File: src/rtl/a2d_pkg.sv
// Shared constants and FSM state type for the A2D SPI responder.
package a2d_pkg;
  localparam int A2D_DATA_W  = 12;
  localparam int A2D_FRAME_W = 16;
  localparam int A2D_NUM_CH  = 8;
  localparam int CH_MSB      = 13;
  localparam int CH_LSB      = 11;

  typedef enum logic {
    ST_IDLE  = 1'b0,
    ST_SHIFT = 1'b1
  } a2d_state_e;
endpackage

File: src/rtl/spi_edge_sync.sv
// Two-flop synchronizer plus a third flop for rise/fall detection of a slow SPI input.
module spi_edge_sync #(
  parameter logic RST_VAL = 1'b1
) (
  input  logic clk,
  input  logic rst_n,
  input  logic i_async,
  output logic o_sync,
  output logic o_rise,
  output logic o_fall
);
  logic r_q1, r_q2, r_q3;

  always_ff @(posedge clk or negedge rst_n) begin
    if (!rst_n) begin
      r_q1 <= RST_VAL;
      r_q2 <= RST_VAL;
      r_q3 <= RST_VAL;
    end else begin
      r_q1 <= i_async;
      r_q2 <= r_q1;
      r_q3 <= r_q2;
    end
  end

  assign o_sync = r_q2;
  assign o_rise = ~r_q3 & r_q2;
  assign o_fall = r_q3 & ~r_q2;
endmodule

File: src/rtl/a2d_spi_resp.sv
// ADC128S-style SPI responder: the command in frame N selects the sample returned
// MSB-first on MISO in frame N+1; samples come from a parallel channel-data port.
module a2d_spi_resp
  import a2d_pkg::*;
#(
  parameter int DATA_W  = A2D_DATA_W,
  parameter int NUM_CH  = A2D_NUM_CH,
  parameter int FRAME_W = A2D_FRAME_W
) (
  input  logic                       clk,
  input  logic                       rst_n,
  input  logic                       SS_n,
  input  logic                       SCLK,
  input  logic                       MOSI,
  output logic                       MISO,
  input  logic [DATA_W*NUM_CH-1:0]   ch_data,
  output logic [$clog2(NUM_CH)-1:0]  chnnl,
  output logic                       cmd_vld,
  output logic                       frame_err
);
  localparam int          CH_W      = $clog2(NUM_CH);
  localparam logic [4:0]  CNT_FRAME = 5'(FRAME_W);

  a2d_state_e          r_state, w_state_nxt;
  logic                r_mosi_q1, r_mosi_q2;
  logic [4:0]          r_bit_cnt;
  logic [FRAME_W-1:0]  r_rx_shft, r_tx_shft;
  logic [DATA_W-1:0]   r_sample_q;
  logic [CH_W-1:0]     r_chnnl;
  logic                r_cmd_vld, r_frame_err;

  logic                w_ss_sync, w_ss_rise, w_ss_fall;
  logic                w_sclk_sync, w_sclk_rise, w_sclk_fall;
  logic                w_frame_start, w_frame_end;
  logic [CH_W-1:0]     w_cmd_ch;
  logic [FRAME_W-1:0]  w_resp_word;
  logic [DATA_W-1:0]   w_ch_arr [NUM_CH];

  spi_edge_sync #(.RST_VAL(1'b1)) u_ss_sync (
    .clk    (clk),
    .rst_n  (rst_n),
    .i_async(SS_n),
    .o_sync (w_ss_sync),
    .o_rise (w_ss_rise),
    .o_fall (w_ss_fall)
  );

  spi_edge_sync #(.RST_VAL(1'b1)) u_sclk_sync (
    .clk    (clk),
    .rst_n  (rst_n),
    .i_async(SCLK),
    .o_sync (w_sclk_sync),
    .o_rise (w_sclk_rise),
    .o_fall (w_sclk_fall)
  );

  always_ff @(posedge clk or negedge rst_n) begin
    if (!rst_n) begin
      r_mosi_q1 <= 1'b0;
      r_mosi_q2 <= 1'b0;
    end else begin
      r_mosi_q1 <= MOSI;
      r_mosi_q2 <= r_mosi_q1;
    end
  end

  for (genvar k = 0; k < NUM_CH; k++) begin : g_ch
    assign w_ch_arr[k] = ch_data[k*DATA_W +: DATA_W];
  end

  assign w_cmd_ch      = r_rx_shft[CH_MSB:CH_LSB];
  assign w_resp_word   = {{(FRAME_W-DATA_W){1'b0}}, r_sample_q};
  assign w_frame_start = (r_state == ST_IDLE)  && w_ss_fall;
  assign w_frame_end   = (r_state == ST_SHIFT) && w_ss_rise;

  always_ff @(posedge clk or negedge rst_n) begin
    if (!rst_n) r_state <= ST_IDLE;
    else        r_state <= w_state_nxt;
  end

  always_comb begin
    w_state_nxt = r_state;
    case (r_state)
      ST_IDLE:  if (w_ss_fall) w_state_nxt = ST_SHIFT;
      ST_SHIFT: if (w_ss_rise) w_state_nxt = ST_IDLE;
      default:  w_state_nxt = ST_IDLE;
    endcase
  end

  // Frame end takes priority, so an SCLK edge coinciding with SS_n rise is dropped.
  always_ff @(posedge clk or negedge rst_n) begin
    if (!rst_n) begin
      r_bit_cnt   <= '0;
      r_rx_shft   <= '0;
      r_tx_shft   <= '0;
      r_sample_q  <= '0;
      r_chnnl     <= '0;
      r_cmd_vld   <= 1'b0;
      r_frame_err <= 1'b0;
    end else begin
      r_cmd_vld   <= 1'b0;
      r_frame_err <= 1'b0;
      if (w_frame_start) begin
        r_bit_cnt <= '0;
        r_tx_shft <= w_resp_word;
      end else if (w_frame_end) begin
        if (r_bit_cnt == CNT_FRAME) begin
          r_chnnl    <= w_cmd_ch;
          r_sample_q <= w_ch_arr[w_cmd_ch];
          r_cmd_vld  <= 1'b1;
        end else begin
          r_frame_err <= 1'b1;
        end
      end else if (r_state == ST_SHIFT) begin
        if (w_sclk_rise) begin
          r_rx_shft <= {r_rx_shft[FRAME_W-2:0], r_mosi_q2};
          if (r_bit_cnt != 5'd31) r_bit_cnt <= r_bit_cnt + 5'd1;
        end
        // The leading fall of a frame keeps bit 15 in place for the first rise.
        if (w_sclk_fall && !w_sclk_sync && (r_bit_cnt != 5'd0))
          r_tx_shft <= {r_tx_shft[FRAME_W-2:0], 1'b0};
      end
    end
  end

  assign MISO      = ~w_ss_sync & r_tx_shft[FRAME_W-1];
  assign chnnl     = r_chnnl;
  assign cmd_vld   = r_cmd_vld;
  assign frame_err = r_frame_err;
endmodule

File: config.mk
export PLATFORM = ihp-sg13g2
export DESIGN_NAME = a2d_spi_resp
export DESIGN_NICKNAME = d
export VERILOG_FILES = /design/src/rtl/a2d_pkg.sv /design/src/rtl/spi_edge_sync.sv /design/src/rtl/a2d_spi_resp.sv
export SDC_FILE = /design/constraint.sdc
export NUM_CORES = 1
export LEC_CHECK = 0
export BUFFER_PORTS_ARGS = -buffer_cell sg13g2_buf_2
export CAP_MARGIN = 15
export CORE_MARGIN = 25
export CORE_UTILIZATION = 50
export CTS_BUF_LIST = sg13g2_buf_8 sg13g2_buf_16
export DETAILED_ROUTE_END_ITERATION = 10
export PLACE_DENSITY = 0.81
export RECOVER_POWER = 100
export SYNTH_ARGS = -nofsm -noshare
export SYNTH_HDL_FRONTEND = slang
export SYNTH_SLANG_ARGS = --single-unit
File: constraint.sdc
create_clock -name clk -period 1.95 [get_ports clk]
set_input_delay 0.39 -clock clk [delete_from_list [all_inputs] [get_ports clk]]
set_output_delay 0.39 -clock clk [all_outputs]
set_load 0.05 [all_outputs]
File: ihp-sg13g2_excerpts/config.mk
# Excerpt of ihp-sg13g2/config.mk
# A value set with ?= is a default, which the design's own settings replace.
export DONT_USE_CELLS += \
sg13g2_lgcp_1 \
sg13g2_sighold \
sg13g2_slgcp_1 \
sg13g2_dfrbp_2
export IO_PLACER_V ?= Metal2
export IO_PLACER_H ?= Metal3
export MIN_ROUTING_LAYER    ?= Metal2
export MAX_ROUTING_LAYER    ?= Metal5
File: ihp-sg13g2_excerpts/tech.lef
# Excerpt of ihp-sg13g2/lef/sg13g2_tech.lef
LAYER Metal2
  TYPE ROUTING ;
  DIRECTION VERTICAL ;
  PITCH 0.48 ;
  WIDTH 0.20 ;
END Metal2
LAYER Metal3
  TYPE ROUTING ;
  DIRECTION HORIZONTAL ;
  PITCH 0.42 ;
  WIDTH 0.20 ;
END Metal3
LAYER Metal4
  TYPE ROUTING ;
  DIRECTION VERTICAL ;
  PITCH 0.48 ;
  WIDTH 0.20 ;
END Metal4
LAYER Metal5
  TYPE ROUTING ;
  DIRECTION HORIZONTAL ;
  PITCH 0.42 ;
  WIDTH 0.20 ;
END Metal5
# Excerpt of ihp-sg13g2/lef/sg13g2_stdcell.lef
SITE CoreSite
  CLASS CORE ;
  SIZE 0.48 BY 3.78 ;
END CoreSite
File: ihp-sg13g2_excerpts/setRC.tcl
# Excerpt of ihp-sg13g2/setRC.tcl
# Resistance in kohm and capacitance in pF, per um of wire. Final timing uses extracted values instead.
set_layer_rc -layer Metal2 -resistance 2.53519E-03 -capacitance 1.69121E-04
set_layer_rc -layer Metal3 -resistance 1.54329E-03 -capacitance 1.82832E-04
set_layer_rc -layer Metal4 -resistance 6.31424E-04 -capacitance 1.66454E-04
set_layer_rc -layer Metal5 -resistance 6.84051E-04 -capacitance 8.57431E-05
set_wire_rc -signal -resistance 2.07259E-03 -capacitance 1.73072E-04
set_wire_rc -clock -resistance 2.48603E-03 -capacitance 1.44812E-04
File: ihp-sg13g2_excerpts/cells.lib
/* Parts of the Liberty data used for synthesis and timing (excerpt, values as in the source).
   Cells: for some kinds of gate, the type with the most instances after synthesis of the first run.
   It also covers part of the worst setup path after layout of the first run. Delay tables are given
   for some arcs of that path. Other cells, attributes and tables are omitted. */
/* ihp-sg13g2/lib/sg13g2_stdcell_typ_1p20V_25C.lib */
library (sg13g2_stdcell_typ_1p20V_25C) {
  delay_model : table_lookup;
  capacitive_load_unit (1,pf);
  leakage_power_unit : "1pW";
  time_unit : "1ns";
  voltage_unit : "1V";
  nom_temperature : 25;
  nom_voltage : 1.2;
  operating_conditions (sg13g2_stdcell_typ_1p20V_25C) {
    process : 1;
    temperature : 25;
    voltage : 1.2;
  }
  lu_table_template (TIMING_DELAY_7x7ds1) {
    variable_1 : input_net_transition;
    variable_2 : total_output_net_capacitance;
  }
  cell (sg13g2_a21oi_1) {
    area : 9.072;
    cell_leakage_power : 114.477;
    pin (Y) {
      direction : "output";
      function : "!((A1*A2)+B1)";
    }
    pin (A1) {
      direction : "input";
      capacitance : 0.00301392;
      rise_capacitance : 0.00298592;
      fall_capacitance : 0.00304192;
    }
    pin (A2) {
      direction : "input";
      capacitance : 0.00304949;
      rise_capacitance : 0.00309582;
      fall_capacitance : 0.00300316;
    }
    pin (B1) {
      direction : "input";
      capacitance : 0.00287829;
      rise_capacitance : 0.0029488;
      fall_capacitance : 0.00280779;
    }
  }
  cell (sg13g2_buf_1) {
    area : 7.2576;
    pin (X) {
      direction : "output";
      function : "A";
      timing () {
        related_pin : "A";
        timing_sense : positive_unate;
        timing_type : combinational;
        cell_fall (TIMING_DELAY_7x7ds1) {
          index_1 ("0.0186, 0.0966, 0.174, 0.3294, 0.6408, 1.263, 2.5074");
          index_2 ("0.001, 0.0234, 0.039, 0.0648, 0.108, 0.18, 0.3");
          values ( \
            "0.0526983, 0.107891, 0.142774, 0.200168, 0.296146, 0.455843, 0.722237", \
            "0.0854813, 0.142136, 0.177085, 0.234525, 0.330515, 0.491617, 0.756459", \
            "0.105421, 0.163464, 0.198522, 0.256115, 0.352066, 0.511884, 0.778005", \
            "0.132725, 0.194589, 0.229552, 0.287209, 0.383192, 0.54323, 0.809102", \
            "0.16867, 0.237272, 0.27227, 0.32979, 0.425438, 0.585066, 0.851331", \
            "0.212305, 0.292907, 0.329177, 0.387075, 0.482603, 0.641712, 0.908017", \
            "0.262584, 0.362418, 0.402889, 0.463657, 0.559591, 0.719389, 0.985341" \
          );
        }
      }
    }
    pin (A) {
      direction : "input";
      capacitance : 0.00226339;
      rise_capacitance : 0.00229273;
      fall_capacitance : 0.00223405;
    }
  }
  cell (sg13g2_dfrbpq_1) {
    area : 48.9888;
    cell_leakage_power : 510.516;
    pin (Q) {
      direction : "output";
      function : "IQ";
    }
    pin (CLK) {
      direction : "input";
      capacitance : 0.00276968;
      rise_capacitance : 0.00296935;
      fall_capacitance : 0.00253673;
    }
    pin (D) {
      direction : "input";
      capacitance : 0.00141962;
      rise_capacitance : 0.00140953;
      fall_capacitance : 0.00142972;
    }
    pin (RESET_B) {
      direction : "input";
      capacitance : 0.00508666;
      rise_capacitance : 0.00509659;
      fall_capacitance : 0.00507838;
    }
    ff (IQ,IQN) {
      clear : "RESET_B'";
      clocked_on : "CLK";
      next_state : "D";
    }
  }
  cell (sg13g2_mux2_1) {
    area : 18.144;
    cell_leakage_power : 246.339;
    pin (X) {
      direction : "output";
      function : "(!S*A0)+(S*A1)";
    }
    pin (A0) {
      direction : "input";
      capacitance : 0.00278055;
      rise_capacitance : 0.00282301;
      fall_capacitance : 0.00273808;
    }
    pin (A1) {
      direction : "input";
      capacitance : 0.00288461;
      rise_capacitance : 0.0029269;
      fall_capacitance : 0.00284232;
    }
    pin (S) {
      direction : "input";
      capacitance : 0.00505031;
      rise_capacitance : 0.00509659;
      fall_capacitance : 0.00500403;
    }
  }
  cell (sg13g2_nor4_1) {
    area : 10.8864;
    pin (Y) {
      direction : "output";
      function : "!(A+B+C+D)";
      timing () {
        related_pin : "A";
        timing_sense : negative_unate;
        timing_type : combinational;
        cell_rise (TIMING_DELAY_7x7ds1) {
          index_1 ("0.0186, 0.0966, 0.174, 0.3294, 0.6408, 1.263, 2.5074");
          index_2 ("0.001, 0.0234, 0.039, 0.0648, 0.108, 0.18, 0.3");
          values ( \
            "0.11587, 0.382602, 0.56597, 0.868755, 1.37557, 2.22015, 3.62772", \
            "0.141161, 0.408673, 0.592505, 0.895954, 1.40331, 2.24826, 3.6561", \
            "0.158012, 0.427982, 0.612178, 0.915749, 1.42368, 2.26837, 3.67606", \
            "0.18102, 0.462158, 0.646941, 0.950795, 1.46273, 2.30383, 3.71338", \
            "0.208862, 0.519243, 0.710474, 1.01744, 1.52613, 2.37165, 3.78028", \
            "0.236476, 0.607658, 0.814623, 1.13724, 1.65633, 2.50466, 3.91235", \
            "0.267911, 0.735866, 0.97832, 1.33281, 1.88841, 2.76148, 4.1777" \
          );
        }
      }
    }
    pin (A) {
      direction : "input";
      capacitance : 0.00298675;
      rise_capacitance : 0.0029524;
      fall_capacitance : 0.00302109;
    }
    pin (B) {
      direction : "input";
      capacitance : 0.003003;
      rise_capacitance : 0.00299387;
      fall_capacitance : 0.00301212;
    }
    pin (C) {
      direction : "input";
      capacitance : 0.00297233;
      rise_capacitance : 0.00298617;
      fall_capacitance : 0.00295848;
    }
    pin (D) {
      direction : "input";
      capacitance : 0.00283259;
      rise_capacitance : 0.00292446;
      fall_capacitance : 0.00274073;
    }
  }
}
# After elaboration in Yosys (flattened, before gate mapping)
# Index checks and enable logic that the tools add are counted.
# word_totals
regBits	61
in_bits	101
output_inout_bits	6
# op_classes
add_sub_neg	1
n_lt_le_gt_ge	1
n_eq_ne	3
n_mux	21
bitwise	13
reduce_logical	14
# op_table
cell	count
$mux W16	4
$bmux W12 S3	1
$mux W5	5
$mux W12	2
$mux W1	8
$reduce_and A4 Y1	2
$reduce_bool A2 Y1	4
$not A1 Y1	7
$reduce_and A3 Y1	2
$add A5 B1 Y5 const B	1
$and A1 B1 Y1	5
$eq A5 B5 Y1 const B	1
$ne A5 B5 Y1 const B	1
$reduce_bool A5 Y1	1
$ge A4 B4 Y1 const B	1
$logic_and A1 B1 Y1	4
$not A3 Y4	1
$ne A2 B2 Y1 const B	1
$pmux W1 S2	1
$logic_not A1 Y1	1

# Depth between registers and ports, before layout
# Gate-level depths: netlist of the first run.
# depth
depth_word	8
ltp_mapped	6

# Cells and area by module
# Synthesis of the first run repeated with hierarchy kept, for this count alone.
# hier_totals
cells_unflattened	287
hier_area_um2	6145.4
# modules_own_cells
module	instances	cells_per_inst	area_each_um2
a2d_spi_resp	1	273	5778.9
spi_edge_sync	2	7	183.3

# Least setup slack after synthesis of the first run
# Ideal clock, no wire load.
# synth_timing
path_kind	register -> register
startpoint	register u_ss_sync.r_q2 (netlist: u_ss_sync.o_sync)
endpoint	register r_tx_shft[5]
setup_ns	0.123
t_arrival_ns	0.949
path_slack_ns	0.878
path_stages_with_launch	6
cell_sequence	dfrbpq_1 > nor2b_2 > nor2b_2 > buf_2 > mux2_1 > mux2_2
# synth_via
elab_chain_cells	5
# synth_rtl
element	line	rtl
from (decl)	spi_edge_sync.sv:12	logic r_q1, r_q2, r_q3;
from (signal assigned)	spi_edge_sync.sv:21	r_q2 <= r_q1;
$not A1 Y1	spi_edge_sync.sv:28	assign o_fall = r_q3 & ~r_q2;
$and A1 B1 Y1	spi_edge_sync.sv:28	
$logic_and A1 B1 Y1	a2d_spi_resp.sv:73	assign w_frame_start = (r_state == ST_IDLE) && w_ss_fall;
$ne A2 B2 Y1 (no line) or $reduce_bool A2 Y1 (tied branches)	n/a	
$reduce_and A3 Y1 (no line)	n/a	
to (signal assigned)	a2d_spi_resp.sv:105	r_tx_shft <= w_resp_word;
to (signal assigned)	a2d_spi_resp.sv:121	r_tx_shft <= {r_tx_shft[FRAME_W-2:0], 1'b0};
to (decl)	a2d_spi_resp.sv:27	logic [FRAME_W-1:0] r_rx_shft, r_tx_shft;
# Several ways; a longest one is shown, not always the timed one.
# A chain may end at the register's enable or synchronous reset.

# Final worst setup path of the first run
# layout_timing
startpoint	register r_bit_cnt[0]
endpoint	register r_sample_q[5]
# layout_via
elab_chain_cells	2
# layout_rtl
element	line	rtl
from (decl)	a2d_spi_resp.sv:26	logic [4:0] r_bit_cnt;
from (signal assigned)	a2d_spi_resp.sv:117	if (r_bit_cnt != 5'd31) r_bit_cnt <= r_bit_cnt + 5'd1;
$eq A5 B5 Y1	a2d_spi_resp.sv:107	if (r_bit_cnt == CNT_FRAME) begin
$reduce_and A3 Y1 (no line)	n/a	
to (signal assigned)	a2d_spi_resp.sv:109	r_sample_q <= w_ch_arr[w_cmd_ch];
to (decl)	a2d_spi_resp.sv:28	logic [DATA_W-1:0] r_sample_q;
# Every way passes these cells.

# Use of the excerpt's cells after synthesis of the first run
# synth_cell_usage
cell	count	area_um2
dfrbpq_1	61	2988.3
mux2_1	37	671.3
a21oi_1	18	163.3
buf_1	4	29.0
other types (23)	123	1917.7
all cells	243	5769.7

# Cell delays on the worst setup path of the routed design of the first run
# Loads are pin plus wire capacitance. Wire resistance can move a delay away from a plain table lookup.
# layout_path_start
path_kind	register -> register
launch_clk_at_ns	0.2955
# layout_arcs
cell	arc	edges	wire_delay_in_ns	in_slew_ns	fanout	load_pF	arc_delay_ns	t_out_ns
dfrbpq_1	CLK -> Q	rise -> fall	0.0000	0.0264	8	0.0326	0.2331	0.5286
nor4_1	A -> Y	fall -> rise	0.0002	0.1051	3	0.0124	0.2794	0.8082
nand4_1	D -> Y	rise -> fall	0.0002	0.2587	8	0.0416	0.4806	1.2890
buf_1	A -> X	fall -> fall	0.0010	0.4748	6	0.0221	0.2106	1.5006
o21ai_1	A1 -> Y	fall -> rise	0.0001	0.0853	1	0.0068	0.1326	1.6332
# layout_path_end
t_arrival_ns	1.6333
t_required_ns	2.0890
path_slack_ns	0.4557

==> flow_summary.ini, run 1 <==
[critical_path]
startpoint = r_bit_cnt[0]$_DFFE_PN0P_
cp_data_arrival_time_ns = 1.63
crit_path_max_incr_delay_ns = 0.48
timing.critical_path.buf_inv = 1
cp-start-kind = flip-flop
cp_top_family = simple AND/OR/NAND/NOR gates
r2r-end = r_sample_q[5]$_DFFE_PN0P_
cp_slowest_cell = nand4_1
worstSetupPathType = flip-flop to flip-flop
rr_startpoint = r_bit_cnt[0]$_DFFE_PN0P_
cp_max_fo = 8
cp-end-kind = flip-flop
cp_cell_sequence = nor4_1, nand4_1, buf_1, o21ai_1
regToRegSetupSlack_ns = 0.46
crit_required_ns = 2.09
reg2reg_depth = 4

[routing]
vias = 2386
routed_wl_um = 12000
viasPerCell = 6.18
drt_iter0_markers = 201
postRouteAntennaNets = 0
avgRoutedWirePerCell_um = 31.1
detail_route.first_pass.iterations = 4
remaining_drc_errors = 0

[global_routing]
gr-usage-metal2 = 0.187
busiest_layer = Metal2
grt_max_degree = 17
grt-ovfl-total = 0
antenna_found_initial = 0
grt_util_metal3 = 0.102
grt_pass1_vias = 2502
grt_pass1_wl_um = 18100
metal4_usage = 0
track_usage = 0.0696

[power]
peakVddDrop_mv = 9.84
p_clk_frac = 0.384
combPwrFrac = 0.114
swShare = 0.168
p_int_mw = 3.60
total_power_mw = 4.33
power_density_mw_per_mm2 = 576
power.switching_mw = 0.727
seqPwrFrac = 0.502
power_leakage_nw = 304

[floorplan]
tap_cells = 0
initial_core_util = 0.512
die_w_um = 157
ios = 107
die_area_sq_mm = 0.0248
rows = 28
core_sq_mm = 0.0113
die_height_um = 157

[hold_path]
whs_path_depth = 1
hp-class = primary input to flip-flop
min_from = MOSI
hold_end = r_mosi_q1$_DFF_PN0_

[clock_network]
root_buffer = buf_8
cts.repair.resized = 0
holdBufCountCts = 0
clk_pin_slew_ns = 0.03
cts_made_buffers = 17
cts_buffer_depth = 2
clock-sinks = 61
htreeDepth = 4
clk_latency_ns = 0.30
cts_tree = built
cts_setup_buffers = 0

[logic_synthesis]
yosys_register_bits = 61
synth_nets = 344
synth_comb_area_leader = multiplexers
synthMuxAreaShare = 0.296
avgSynthCellArea_sq_um = 23.7
yosys.area_share.simple = 0.0821
synth_area_leader_cell = dfrbpq_1
synth_compound_area_frac = 0.0660
syn_inst = 243
synthXorXnorAreaFrac = 0
synth_top_area_share = 0.518
synth_seq_area_share = 0.518
yosys_warnings = 1
synth.cell_area_sq_mm = 0.00577
synth_cell_types = 27
synthTopCellsByArea = dfrbpq_1 (52%), mux4_1 (16%), mux2_1 (12%)

[timing]
hold_violations = 0
rsz0062_at_grt = no
skew_ns = 0.0246
whs_ns = 0.178
finalWorstSetupSlack_ns = 0.456
report.final.setup_viol = 0
drv_fanout = 1
post-route-period-util = 0.766
drv_slew = 0
slew_headroom = 0.811
tightest_slew_ns = 0.475
period_needed_ns = 1.49
fmax_mhz = 669
setup-tns-final_ns = 0

[run_status]
violations = max-fanout violations
status = finished with violations

[finish]
n_antenna_cell = 0
syn_to_final_growth_pct = 30.3
drive_gt1_frac = 0.321
fillers = 499
utilization = 0.667
stdcell_area_sq_mm = 0.00752
fin_cells = 386
fin_nets = 486

[place]
pre_cts_slack_ns = 0.580
post-place-cells = 366
dp_hpwl_um = 9880
port_buffers = 106
gp_congestion = 0.619
post_dp_cell_area_sq_mm = 0.00679

[job]
max_cap_violations = 0
-- synthesized netlist by cell type --
master     n
buf_8      2
nand2b_2   1
nand2_1   15
buf_1      4
a21o_2     1
a21o_1     1
mux2_2     6
and3_1     1
dfrbpq_1  61
nor2_1     3
a21oi_2    1
nand4_1    2
a22oi_1    2
nand2b_1   2
and2_1     6
buf_4      2
mux4_1    24
inv_1      8
and4_2     1
buf_2      8
mux2_1    37
o21ai_1   17
nor4_2     1
nor2b_1   16
nand3b_1   1
nor2b_2    2
a21oi_1   18
-- layer usage --
layer / routed length, um / share of wire
Metal5: 0 / 0
Metal4: 402 / 0.033
Metal3: 5010 / 0.42
Metal2: 6610 / 0.55
-- worst max-delay path by stage --
stage / depth (start not counted) / to / slack, ns
floorplan: 5 / r_tx_shft[5]$_DFFE_PN0P_ / 0.88
global placement: 4 / r_sample_q[3]$_DFFE_PN0P_ / 0.65
detailed placement: 5 / r_sample_q[3]$_DFFE_PN0P_ / 0.58
CTS: 4 / r_sample_q[5]$_DFFE_PN0P_ / 0.53
global route: 4 / r_sample_q[5]$_DFFE_PN0P_ / 0.25
finish: 4 / r_sample_q[5]$_DFFE_PN0P_ / 0.46
-- final cells by class --
cell class,count,area [sq um],area share
Sequential cell,61,2990,0.398
Multi-Input combinational cell,158,2530,0.337
Timing Repair Buffer,139,1190,0.158
Clock buffer,17,749,0.0997
Inverter,8,43.5,0.00579
Clock inverter,3,16.3,0.00217
-- flip-flops by register name (all words and copies together) (netlist names) --
name and cells:
r_tx_shft 16, r_rx_shft 14, r_sample_q 12, r_bit_cnt 5, chnnl 3, cmd_vld 1
frame_err 1, r_mosi_q1 1, r_mosi_q2 1, r_state 1, u_sclk_sync.o_sync 1, u_sclk_sync.r_q1 1
u_sclk_sync.r_q3 1, u_ss_sync.o_sync 1, u_ss_sync.r_q1 1, u_ss_sync.r_q3 1
-- cell families (layout without fill, tap and decap cells) --
logic type	Yosys count	in the layout
compound gates	40	40
mux	67	67
buf+inv	24	167
simple gates	51	51
flops	61	61
-- power by group through the flow --
| stage | combinational [mW] | clock (mW) | sequential, mW |
|---|---|---|---|
| 2_1_floorplan | 0.359 | 0 | 2.15 |
| 3_3_place_gp | 0.471 | 0 | 2.17 |
| 3_5_place_dp | 0.492 | 0 | 2.19 |
| 4_1_cts | 0.500 | 1.68 | 2.18 |
| 5_1_grt | 0.547 | 1.75 | 2.20 |
| 6_report | 0.494 | 1.66 | 2.17 |
-- layout by cell type (no fill, tap or decap), drive strengths merged, types with 2 or more instances in the layout --
cell type / synthesis / routed
a21o: 2 / 2
nand2: 15 / 15
a21oi: 19 / 19
inv: 8 / 11
nor2b: 18 / 18
a22oi: 2 / 2
and2: 6 / 6
buf: 16 / 156
nand2b: 3 / 3
mux4: 24 / 24
mux2: 43 / 43
dfrbpq: 61 / 61
o21ai: 17 / 17
nand4: 2 / 2
nor2: 3 / 3
Power figures use the tool's default switching activity.
==> inputs of run 2 (changes only) <==
==> constraint.sdc (replaced) <==
create_clock -name clk -period 1.4 [get_ports clk]
set_input_delay 0.28 -clock clk [delete_from_list [all_inputs] [get_ports clk]]
set_output_delay 0.28 -clock clk [all_outputs]
set_load 0.05 [all_outputs]
==> run 2 against run 1 <==
Against the previous run:
- the flow still finishes with violations (max-fanout violations)
- cell count up 0.78%
- die area unchanged
- core utilization up 1.0 points
- register-to-register slack worse by 0.33 ns
- design area up 1.5%
- clock-buffer cell count unchanged
- clock power up 40%
- setup slack worse by 0.33 ns
- wire length up 3.0%
- sequential power up 40%
- hold slack worse by 0.095 ns
- sequential share of layout area down 0.60 points
- critical endpoint is now r_tx_shft[6]$_DFFE_PN0P_
==> flow_summary.ini, run 2 (synthesized netlist as in run 1, its figures left out) <==
[routing]
drt_iter0_markers = 145
detail_route.first_pass.iterations = 4
viasPerCell = 6.24
routed_wl_um = 12400
vias = 2427
remaining_drc_errors = 0
avgRoutedWirePerCell_um = 31.8
postRouteAntennaNets = 0

[finish]
layout_commonest_cell = buf_2
drive_gt1_frac = 0.352
stdcell_area_sq_mm = 0.00763
syn_to_final_growth_pct = 32.3
largest_register = r_tx_shft
fin_nets = 489
n_antenna_cell = 0
largestRegisters = r_tx_shft (16), r_rx_shft (14), r_sample_q (12)
largest_register_ffs = 16
utilization = 0.677
layout_common_cells = buf_2 (103), dfrbpq_1 (61), mux2_1 (37)

[critical_path]
startpoint = r_bit_cnt[0]$_DFFE_PN0P_
cp-end-kind = flip-flop
crit_path_max_incr_delay_ns = 0.24
r2r-end = r_tx_shft[6]$_DFFE_PN0P_
cp-endpoint = r_tx_shft[6]$_DFFE_PN0P_
worstSetupPathType = flip-flop to flip-flop
reg2reg_depth = 5
cp_max_fo = 8
cp_slowest_cell = dfrbpq_1
regToRegSetupSlack_ns = 0.12
cp-start-kind = flip-flop
cp_data_arrival_time_ns = 1.44
rr_startpoint = r_bit_cnt[0]$_DFFE_PN0P_
cp_cell_sequence = nor4_2, a21o_2, a21oi_2, buf_1, mux2_2
crit_required_ns = 1.57

[timing]
tightest_slew_ns = 0.245
post-route-period-util = 0.911
drv_fanout = 1
rsz0062_at_grt = no
whs_ns = 0.0826
drv_slew = 0
slew_headroom = 0.902
fmax_mhz = 784
skew_ns = 0.00424
hold_violations = 0
setup-tns-final_ns = 0
period_needed_ns = 1.28
report.final.setup_viol = 0

[floorplan]
die_height_um = 157
rows = 28
core_sq_mm = 0.0113
die_w_um = 157
ios = 107
die_area_sq_mm = 0.0248
initial_core_util = 0.512
tap_cells = 0

[clock_network]
holdBufCountCts = 0
cts_setup_buffers = 0
cts.repair.resized = 0
root_buffer = buf_8
clock-sinks = 61
cts_made_buffers = 17
cts_tree = built
cts_buffer_depth = 2
clk_pin_slew_ns = 0.03
htreeDepth = 4
clk_latency_ns = 0.28

[place]
gp_congestion = 0.623
dp_hpwl_um = 9930
post_dp_cell_area_sq_mm = 0.00689
port_buffers = 106

[run_status]
status = finished with violations
violations = max-fanout violations

[power]
power_density_mw_per_mm2 = 794
total_power_mw = 6.06
power_leakage_nw = 301
peakVddDrop_mv = 13.2

[hold_path]
hp-class = primary input to flip-flop

[global_routing]
antenna_found_initial = 0
grt_pass1_wl_um = 18800
grt-ovfl-total = 0
track_usage = 0.0721
grt_max_degree = 17
grt_pass1_vias = 2621

[job]
max_cap_violations = 0
## run 2: cell types whose count changed in the layout (fill, tap and decap cells not counted), sizes merged
cell	delta
buf	+3
## run 2: cell type report
type | instances | area [sq um]
clock inverters | 3 | 16.3
inverters | 8 | 43.5
repair buffers | 142 | 1270
fillers | 476 | 3650
flip-flops and latches | 61 | 2990
multi-input cells | 158 | 2560
clock buffers | 17 | 749
## run 2: worst min-delay path by stage
stage                              startpoint                   to  slack, ns  depth (start not counted)
after floorplan           r_mosi_q1$_DFF_PN0_  r_mosi_q2$_DFF_PN0_       0.18                          0
after global placement    r_mosi_q1$_DFF_PN0_  r_mosi_q2$_DFF_PN0_       0.18                          0
after detailed placement  r_mosi_q1$_DFF_PN0_  r_mosi_q2$_DFF_PN0_       0.18                          0
after CTS                                MOSI  r_mosi_q1$_DFF_PN0_       0.07                          1
after global routing                     MOSI  r_mosi_q1$_DFF_PN0_       0.06                          1
final                                    MOSI  r_mosi_q1$_DFF_PN0_       0.08                          1
## run 2: critical path, delay by kind of cell (launching register included)
family / cells / cell delay [ns]
flip-flops: 1 / 0.24
buffers and inverters: 1 / 0.20
AND/OR/NAND/NOR: 1 / 0.24
AO/OA/AOI/OAI: 2 / 0.29
multiplexers: 1 / 0.18
## run 2: through the flow
step                instances  setup slack [ns]
floorplan                 243             0.328
global placement          369             0.247
detailed placement        369             0.211
CTS                       389             0.181
global route              389           0.00479
finish                    389             0.125
## run 2: per-layer routing
metal   track usage  wire length [um]  vias up
Metal5            0                 9        -
Metal2        0.190              6780     1106
Metal3        0.108              5270       55
Metal4            0               325        4
Metal1            -                 -     1262
## run 2: report_power, final
| part | switching [mW] | internal [mW] |
|---|---|---|
| Sequential | 0.180 | 2.86 |
| Combinational | 0.250 | 0.453 |
| Clock | 0.607 | 1.71 |
==> inputs of run 3 (changes only) <==
--- a/config.mk
+++ b/config.mk
@@ -9,7 +9,7 @@
 export CAP_MARGIN = 15
 export CORE_MARGIN = 25
 export CORE_UTILIZATION = 50
-export CTS_BUF_LIST = sg13g2_buf_8 sg13g2_buf_16
+export CTS_BUF_LIST = sg13g2_buf_2 sg13g2_buf_4 sg13g2_buf_8
 export DETAILED_ROUTE_END_ITERATION = 10
 export PLACE_DENSITY = 0.81
 export RECOVER_POWER = 100
==> run 3 against run 2 <==
Against the previous run:
- the flow still finishes with violations (max-fanout violations)
- non-clock buffer count unchanged
- clock-buffer cell count did not move
- hold slack lost 0.037 ns
- clock skew decreased by 0.0021 ns
- setup slack improved by 0.023 ns
- die area unchanged
==> flow_summary.ini, run 3 (synthesized netlist as in run 1, its figures left out) <==
[critical_path]
crit_required_ns = 1.60
cp_data_arrival_time_ns = 1.45
cp_max_fo = 8
cp-end-kind = flip-flop
cp-start-kind = flip-flop
worstSetupPathType = flip-flop to flip-flop

[finish]
fin_cells = 389
fin_nets = 489
drive_gt1_frac = 0.350
layout_commonest_cell = buf_2
largest_register_ffs = 16
syn_to_final_growth_pct = 26.0
largestRegisters = r_tx_shft (16), r_rx_shft (14), r_sample_q (12)
layout_common_cells = buf_2 (102), dfrbpq_1 (61), mux2_1 (37)
largest_register = r_tx_shft
utilization = 0.645
n_antenna_cell = 0

[floorplan]
core_sq_mm = 0.0113
initial_core_util = 0.512
tap_cells = 0
die_area_sq_mm = 0.0248
die_w_um = 157
ios = 107
die_height_um = 157
rows = 28

[timing]
skew_ns = 0.00219
rsz0062_at_grt = no
whs_ns = 0.0458
setup-tns-final_ns = 0
post-route-period-util = 0.894
report.final.setup_viol = 0
slew_headroom = 0.906
drv_fanout = 1
fmax_mhz = 799
hold_violations = 0
tightest_slew_ns = 0.236
period_needed_ns = 1.25
drv_slew = 0

[run_status]
violations = max-fanout violations
status = finished with violations

[clock_network]
root_buffer = buf_4
cts_buffer_depth = 2
clock-sinks = 61
clk_latency_ns = 0.32
cts_made_buffers = 17
clk_pin_slew_ns = 0.03
cts.repair.resized = 0
htreeDepth = 4
cts_setup_buffers = 0
cts_tree = built
holdBufCountCts = 0

[global_routing]
grt_pass1_vias = 2531
antenna_found_initial = 0
grt_max_degree = 17
track_usage = 0.0667
grt-ovfl-total = 0
grt_pass1_wl_um = 17500

[routing]
viasPerCell = 5.98
vias = 2325
avgRoutedWirePerCell_um = 30.1
remaining_drc_errors = 0
drt_iter0_markers = 127
postRouteAntennaNets = 0
detail_route.first_pass.iterations = 4
routed_wl_um = 11700

[job]
max_cap_violations = 0

[power]
power_leakage_nw = 309
power_density_mw_per_mm2 = 693
peakVddDrop_mv = 7.53

[place]
port_buffers = 106
gp_congestion = 0.623
dp_hpwl_um = 9930
post-place-cells = 369

[hold_path]
hp-class = primary input to flip-flop
run 3: metrics by stage:
step,worst slack [ns],cell area (sq um),power [mW]
detailed placement,0.211,6890,3.74
floorplan,0.328,5770,3.49
CTS,0.200,7300,5.07
finish,0.148,7270,5.04
global route,0.0529,7270,5.24
global placement,0.247,6890,3.69
run 3: worst max-delay path, cell delays in order (launching register included):
cell      delay [ns]
dfrbpq_1        0.26
nor4_2          0.10
a21o_2          0.16
a21oi_2         0.16
buf_1           0.23
mux2_2          0.22
run 3: per-layer routing:
metal	GRT usage	up-vias	part of all wire	routed length, um
Metal5	0	-	0	0
Metal4	0	0	0.0097	114
Metal3	0.103	26	0.43	5070
Metal2	0.171	1043	0.56	6510
Metal1	-	1256	-	-
run 3: cell type report:
type                            count  area (sq um)
Multi-Input combinational cell    158          2560
Timing Repair Buffer              142          1270
Clock inverter                      3          16.3
Sequential cell                    61          2990
Inverter                            8          43.5
Clock buffer                       17           392
Fill cell                         525          4010
run 3: path summary, 6_finish.rpt:
check,end,cells past startpoint,slack (ns),startpoint
setup / recovery,r_tx_shft[6]$_DFFE_PN0P_,5,0.15,r_bit_cnt[0]$_DFFE_PN0P_
hold / removal,r_mosi_q1$_DFF_PN0_,1,0.05,MOSI
setup reg to reg,r_tx_shft[6]$_DFFE_PN0P_,5,0.15,r_bit_cnt[0]$_DFFE_PN0P_
hold reg to reg,u_sclk_sync.o_sync$_DFF_PN1_,0,0.19,u_sclk_sync.r_q1$_DFF_PN1_
max in group asynchronous,r_sample_q[0]$_DFFE_PN0P_,3,0.66,rst_n
min in group asynchronous,r_state$_DFF_PN0_,1,0.25,rst_n
run 3: where the power goes:
part	total, mW	internal (mW)	switching, mW
registers	3.02	2.85	0.171
clock network	1.32	0.864	0.461
logic	0.687	0.453	0.234
